File: src/rtl/sample_pkg.sv
// sample_pkg: shared constants for the sample bank playback path.
//   NUM_SAMPLES / ADDR_W / DATA_W : bank geometry and sample width
//   TICK_DIV_DEFAULT              : sys_clk cycles per output sample (12 MHz / 32 kHz)
//   IDLE / WAIT_TICK / READ / CAPTURE : playback FSM state encoding
package sample_pkg;

  localparam int NUM_SAMPLES      = 512;
  localparam int ADDR_W           = 9;
  localparam int DATA_W           = 8;
  localparam int TICK_DIV_DEFAULT = 375;

  localparam logic [1:0] IDLE      = 2'd0;
  localparam logic [1:0] WAIT_TICK = 2'd1;
  localparam logic [1:0] READ      = 2'd2;
  localparam logic [1:0] CAPTURE   = 2'd3;

endpackage

File: src/rtl/bank_playback_reader_if.sv
// bank_playback_reader_if: memory read port plus output sample stream.
//   read_request / read_address : one-cycle read strobe and address to the bank memory
//   rd_data                     : memory data, valid the cycle after read_request
//   sample_out / sample_valid / sample_ready : output stream toward the DAC/PWM stage
// Stream handshake: a sample transfers on every cycle where sample_valid and
// sample_ready are both high; while sample_valid is high and sample_ready is
// low, sample_out holds its value and sample_valid stays high.
// Modports: master = playback reader side, slave = memory/downstream side.
interface bank_playback_reader_if;

  logic                          read_request;
  logic [sample_pkg::ADDR_W-1:0] read_address;
  logic [sample_pkg::DATA_W-1:0] rd_data;
  logic [sample_pkg::DATA_W-1:0] sample_out;
  logic                          sample_valid;
  logic                          sample_ready;

  modport master (
    output read_request, read_address, sample_out, sample_valid,
    input  rd_data, sample_ready
  );

  modport slave (
    input  read_request, read_address, sample_out, sample_valid,
    output rd_data, sample_ready
  );

endinterface

File: src/rtl/rate_tick_gen.sv
// rate_tick_gen: stallable up-counter that saturates at TERM.
//   clk, rst  : clock and synchronous active-high reset
//   clear     : force the count back to zero (wins over enable)
//   enable    : advance by one per cycle while below TERM
//   terminal  : count currently equals TERM
module rate_tick_gen #(
  parameter int TERM = 5,
  parameter int W    = 3
) (
  input  logic clk,
  input  logic rst,
  input  logic clear,
  input  logic enable,
  output logic terminal
);

  localparam logic [W-1:0] TERM_V = W'(TERM);

  logic [W-1:0] count;

  always_ff @(posedge clk) begin
    if (rst || clear) begin
      count <= '0;
    end else if (enable && (count != TERM_V)) begin
      count <= count + 1'b1;
    end
  end

  assign terminal = (count == TERM_V);

endmodule

File: src/rtl/bank_playback_reader.sv
// bank_playback_reader: drains the completed ping-pong bank after each swap.
//   sys_clk, sys_rst : clock and synchronous active-high reset
//   current_bank     : bank being written; any change marks a swap
//   bus (master)     : memory read port and output sample stream
//   busy             : a bank drain is in progress
//   overrun          : sticky, a swap arrived while a drain was in progress
//   fsm_state        : current playback state (IDLE/WAIT_TICK/READ/CAPTURE)
// Each sample costs TICK_DIV cycles: TICK_DIV-2 in WAIT_TICK, one READ, one CAPTURE.
module bank_playback_reader
  import sample_pkg::*;
#(
  parameter int TICK_DIV = TICK_DIV_DEFAULT
) (
  input  logic                  sys_clk,
  input  logic                  sys_rst,
  input  logic                  current_bank,
  bank_playback_reader_if.master bus,
  output logic                  busy,
  output logic                  overrun,
  output logic [1:0]            fsm_state
);

  localparam int              TICK_W    = (TICK_DIV > 2) ? $clog2(TICK_DIV) : 1;
  localparam logic [ADDR_W-1:0] LAST_ADDR = ADDR_W'(NUM_SAMPLES - 1);

  logic [1:0]        state;
  logic [ADDR_W-1:0] addr;
  logic              bank_q;
  logic              swap;
  logic              reg_free;
  logic              load;
  logic              tick_done;

  assign swap     = current_bank ^ bank_q;
  assign reg_free = !bus.sample_valid || bus.sample_ready;
  // A swap during CAPTURE discards the in-flight read.
  assign load     = (state == CAPTURE) && !swap;

  // Terminal at TICK_DIV-3 leaves room for READ and CAPTURE within the period.
  rate_tick_gen #(
    .TERM (TICK_DIV - 3),
    .W    (TICK_W)
  ) u_tick (
    .clk      (sys_clk),
    .rst      (sys_rst),
    .clear    (swap || load),
    .enable   (state == WAIT_TICK),
    .terminal (tick_done)
  );

  always_ff @(posedge sys_clk) begin
    if (sys_rst) begin
      state   <= IDLE;
      addr    <= '0;
      bank_q  <= current_bank;
      overrun <= 1'b0;
    end else begin
      bank_q <= current_bank;
      if (swap) begin
        // Swap beats every other transition and always restarts the drain.
        if (state != IDLE) overrun <= 1'b1;
        addr  <= '0;
        state <= WAIT_TICK;
      end else begin
        case (state)
          IDLE:      state <= IDLE;
          WAIT_TICK: if (tick_done && reg_free) state <= READ;
          READ:      state <= CAPTURE;
          CAPTURE: begin
            if (addr == LAST_ADDR) begin
              state <= IDLE;
            end else begin
              addr  <= addr + 1'b1;
              state <= WAIT_TICK;
            end
          end
          default:   state <= IDLE;
        endcase
      end
    end
  end

  // Output register: a reload in the same cycle as a transfer keeps valid high.
  always_ff @(posedge sys_clk) begin
    if (sys_rst) begin
      bus.sample_out   <= '0;
      bus.sample_valid <= 1'b0;
    end else if (load) begin
      bus.sample_out   <= bus.rd_data;
      bus.sample_valid <= 1'b1;
    end else if (bus.sample_valid && bus.sample_ready) begin
      bus.sample_valid <= 1'b0;
    end
  end

  assign bus.read_request = (state == READ) && !swap;
  assign bus.read_address = addr;
  assign busy             = (state != IDLE);
  assign fsm_state        = state;

endmodule

File: src/flat_wrapper.sv
// flat-port wrapper written by rule: the top's interface ports become plain ports
module bank_playback_reader_flat import sample_pkg::*;
#(
  parameter int TICK_DIV = TICK_DIV_DEFAULT
)
  (sys_clk, sys_rst, current_bank, busy, overrun, fsm_state, bus_read_request, bus_read_address, bus_sample_out, bus_sample_valid, bus_rd_data, bus_sample_ready);
  bank_playback_reader_if bus_i ();
  input  logic sys_clk;
  input  logic sys_rst;
  input  logic current_bank;
  output logic busy;
  output logic overrun;
  output logic [1:0] fsm_state;
  output wire logic [$bits(bus_i.read_request)-1:0] bus_read_request;
  output wire logic [$bits(bus_i.read_address)-1:0] bus_read_address;
  output wire logic [$bits(bus_i.sample_out)-1:0] bus_sample_out;
  output wire logic [$bits(bus_i.sample_valid)-1:0] bus_sample_valid;
  input wire logic [$bits(bus_i.rd_data)-1:0] bus_rd_data;
  input wire logic [$bits(bus_i.sample_ready)-1:0] bus_sample_ready;
  assign bus_read_request = bus_i.read_request;
  assign bus_read_address = bus_i.read_address;
  assign bus_sample_out = bus_i.sample_out;
  assign bus_sample_valid = bus_i.sample_valid;
  assign bus_i.rd_data = bus_rd_data;
  assign bus_i.sample_ready = bus_sample_ready;
  bank_playback_reader #(.TICK_DIV(TICK_DIV)) u_core (.sys_clk(sys_clk), .sys_rst(sys_rst), .current_bank(current_bank), .bus(bus_i), .busy(busy), .overrun(overrun), .fsm_state(fsm_state));
endmodule
File: config.mk
export PLATFORM = asap7
export DESIGN_NAME = bank_playback_reader_flat
export DESIGN_NICKNAME = d
export VERILOG_FILES = /design/src/rtl/sample_pkg.sv /design/src/rtl/bank_playback_reader_if.sv /design/src/rtl/rate_tick_gen.sv /design/src/rtl/bank_playback_reader.sv /design/src/flat_wrapper.sv
export SDC_FILE = /design/constraint.sdc
export NUM_CORES = 1
export LEC_CHECK = 0
export ABC_AREA = 1
export BUFFER_PORTS_ARGS = -buffer_cell BUFx4_ASAP7_75t_R
export CAP_MARGIN = 20
export CORE_ASPECT_RATIO = 0.75
export CORE_MARGIN = 3
export CORE_UTILIZATION = 25
export CORNER = BC
export DETAILED_ROUTE_END_ITERATION = 10
export SLEW_MARGIN = 20
export SYNTH_ARGS = -nofsm -noshare
export SYNTH_HDL_FRONTEND = slang
export SYNTH_SLANG_ARGS = --single-unit
File: constraint.sdc
# times in ps, capacitances in fF
create_clock -name sys_clk -period 310 [get_ports sys_clk]
set_input_delay 0 -clock sys_clk [delete_from_list [all_inputs] [get_ports sys_clk]]
set_output_delay 0 -clock sys_clk [all_outputs]
set_load 2 [all_outputs]
==> impl_summary.txt <==
----------------------------------------------------
[Critical path]
  Slowest stage cell, crit path ... DFFHQNx1_ASAP7_75t_R
  Data arrival, critical path ... 241 ps
  Cell Chain, Critical Path ... NOR2x1 -> INVx1 -> AOI21x1 -> INVx1 -> NAND2x1 -> AND3x1
  Category of the worst setup path capture point ... flip-flop
  Cell repeated most along the worst path ... INVx1_ASAP7_75t_R
  CP Class ... flip-flop to flip-flop
  Worst path max stage delay ... 57 ps
  Setup crit start ... u_core.fsm_state[0]
  Worst R2R Start ... u_core.fsm_state[0]
  Terminus of the critical flop-to-flop path ... u_core.bus.read_address[0]
  Top fanout value on the critical path ... 13
  Data required time at the worst endpoint ... 344 ps
  Number of cells on the worst reg-to-reg path ... 6
  Capture point of the critical path ... u_core.bus.read_address[0]
  Crit path launch type ... flip-flop
  Reg-to-reg setup timing slack ... 103 ps

[CTS]
  Inserted Clock Buffers ... 5
  TritonCTS clock tree ... done
  Clock-pin slew reported for the worst setup and hold paths after clock tree synthesis ... 16 ps
  Sinks on Clock Net ... 31
  H-tree Lvls ... 2
  Clock root buffer master ... BUFx4_ASAP7_75t_R
  Later-pin clock latency in the skew report ... 41 ps
  Max Root-Sink Buffers ... 2
  Resize count post-CTS ... 0

[Final layout]
  Leading cell types in the layout, fill and taps excluded ... BUFx4_ASAP7_75t_R, INVx1_ASAP7_75t_R, DFFHQNx1_ASAP7_75t_R, BUFx2_ASAP7_75t_R, OA21x2_ASAP7_75t_R
  Leading cell type in the layout, fill and taps excluded ... BUFx4_ASAP7_75t_R
  Final instance area ... 31.1 µm²
  Layout overhead on the synthesized area ... 29.1%
  Final layout net count ... 265
  Share of cells above drive strength 1 ... 44.5%
  Antenna cells ... 0

[Hold path]
  Path type of the worst min-delay path ... input port to flip-flop
  Startpoint of the tightest hold check path ... bus_rd_data[0]
  Min-Delay Path Depth ... 4

[Timing]
  Slew margin rel. ... 70.3%
  F_max ... 4820 MHz
  Number of endpoints failing setup at the final stage ... 0
  Fin crit share ... 66.9%
  Least-Margin Pin Slew ... 94.9 ps
  Hold violation total from the final report ... 0
  Layout Skew ... 1.82 ps
  Setup tns final ... 0 ps
  RSZ-0062 raised after global routing ... false
  Slew Viols, Final ... 0
  Tmin final ... 207 ps

[Floorplan]
  Die boundary height ... 14.5 µm
  Die Width ... 17.3 µm
  Die area ... 251 µm²
  Core outline area ... 91.4 µm²
  Starting density of the core ... 26.4%
  I/O Pins ... 35
  Std cell rows ... 30

[Pwr]
  Power per unit of standard cell area ... 9870 mW/mm²
  Largest voltage drop on the vdd net ... 2610 µV
  Leakage power ... 18.9 nW

[Route]
  Average wire length per cell after detail routing ... 1.57 µm
  Routed length on M4 ... 100 µm
  Detailed router's first-iteration violation count ... 24
  Detailed-route DRC error count ... 0
  Routed M3 length ... 185 µm
  Vias per inst ... 5.18
  Routed via count ... 1,626
  First-pass iteration count of the detailed router ... 2
  M2 wire length ... 188 µm
  DRT Wirelength ... 492 µm
  Post-route antenna net violation count ... 0

[Placed design]
  Port Buffers ... 34
  Cell area after placement ... 28.6 µm²
  Hpwl dp ... 387 µm
  Weighted congestion reported at the end of routability-driven placement ... 0.527

[Yosys]
  Area share of xor/xnor cells in the synthesized design ... 3.99%
  Sequential cell area fraction in the yosys report ... 37.5%
  Post-synthesis instance area ... 24.1 µm²
  Unique masters post-synth ... 25
  Async set or reset register ratio after synthesis ... 0%
  Simple-gate area share of the yosys netlist ... 26.2%
  Largest family of logic cells by synthesized area ... simple AND/OR/NAND/NOR gates
  Synthesized-area fraction occupied by ao, oa, aoi and oai cells ... 21.2%
  Main flop type after synthesis ... DFFHQNx1_ASAP7_75t_R
  Count of mapped cells out of synthesis ... 194
  Adder-cell area share of the yosys netlist ... 0%
  Synth area leaders ... DFFHQNx1_ASAP7_75t_R, OA21x2_ASAP7_75t_R, AOI21x1_ASAP7_75t_R
  Mean area per synthesized cell ... 0.124 µm²
  Syn nets ... 206
  Area leader, netlist ... DFFHQNx1_ASAP7_75t_R
  Synth Register Bits ... 31
  Portion of synthesized cell area occupied by the leading cell type ... 37.5%
  Ys Warns ... 1

[Run status]
  Status ... finished clean

[GRT]
  Grt ovf ... 0
  Vias in the first global route ... 1,629
  Tot GR Track Use ... 2.50%
  Maximum number of pins on one net before global-route repair ... 14
  Global-route wire length before repair ... 800 µm

[Job]
  Max cap viols ... 0

----------------------------------------------------
stage by stage:
step	hold slack (ps)	total power, mW	utilization [%]	std cells	setup WS, ps
after floorplan	-9.20	0.192	-	194	138
after detailed placement	8.23	0.203	31.3	282	100
after global placement	8.16	0.203	31.3	282	104
after CTS	0.0225	0.308	34.0	313	103
after global routing	0.442	0.315	34.0	314	90.6
final	1.72	0.307	34.0	314	103
flip-flops by register name (all words and copies together), names as in the netlist:
name                     count
u_core.bank_q                1
u_core.bus.sample_valid      1
u_core.fsm_state             2
u_core.bus.sample_out        8
u_core.overrun               1
u_core.bus.read_address      9
u_core.u_tick.count          9
kinds of logic (layout without fill, tap and decap cells):
logic type / count (synthesis) / after routing
AOI/OAI and AO/OA: 47 / 47
xor gates and xnor gates: 6 / 6
buffers and inverters: 48 / 108
DFF: 31 / 31
and+or+nand+nor: 62 / 62
cells in the mapped netlist, types with 3 or more instances:
cell                  instances
OA21x2_ASAP7_75t_R           23
NOR2x1_ASAP7_75t_R           14
AND3x1_ASAP7_75t_R            9
NAND2x2_ASAP7_75t_R           3
OAI21x1_ASAP7_75t_R           6
NAND2x1_ASAP7_75t_R          18
XOR2x2_ASAP7_75t_R            6
NAND3x1_ASAP7_75t_R           4
NOR2x2_ASAP7_75t_R            4
AOI21x1_ASAP7_75t_R          14
AO21x1_ASAP7_75t_R            3
INVx1_ASAP7_75t_R            37
DFFHQNx1_ASAP7_75t_R         31
AND2x2_ASAP7_75t_R            5
BUFx6f_ASAP7_75t_R            3
critical path: cells and delay by family (launching register included):
kind	cells	cell delay (ps)
DFF	1	57
and+or+nand+nor	3	53
AOI/OAI and AO/OA	1	48
buffers and inverters	2	41
area by class of cell:
class | instances | area (µm²)
clock buffer | 6 | 0.583
tap | 60 | 1.75
inverter | 42 | 1.98
fill | 402 | 60.3
sequential | 31 | 9.04
multi-input combinational | 115 | 12.4
timing repair buffer | 58 | 5.22
clock inverter | 2 | 0.146
worst min path at each step:
stage | end
finish | u_core.bus.sample_out[0]
floorplan | u_core.bank_q
detailed placement | u_core.bank_q
global route | u_core.bus.sample_out[0]
CTS | u_core.bus.sample_out[0]
global placement | u_core.bank_q
layer usage:
layer	vias to the layer above	track usage, %	part of all wire [%]
M4	21	3.02	20
M2	819	4.78	38
M5	0	0.793	3.7
M1	719	-	-
M6	0	0	0
M7	-	0	0
M3	67	3.89	38
what timing repair did:
item                                   4_1_cts  5_1_grt
hold buffers                                23        1
endpoints found under the hold margin       12        1
setup buffers                                0        0
power by group:
group	internal, mW	switching (mW)	leakage, nW	total [mW]
sequential	0.154	0.00328	5.09	0.158
clock	0.0461	0.0568	0.522	0.103
combinational	0.0235	0.0232	13.3	0.0467
total	0.224	0.0832	18.9	0.307
Note: power is estimated with default switching activity, not from simulation.
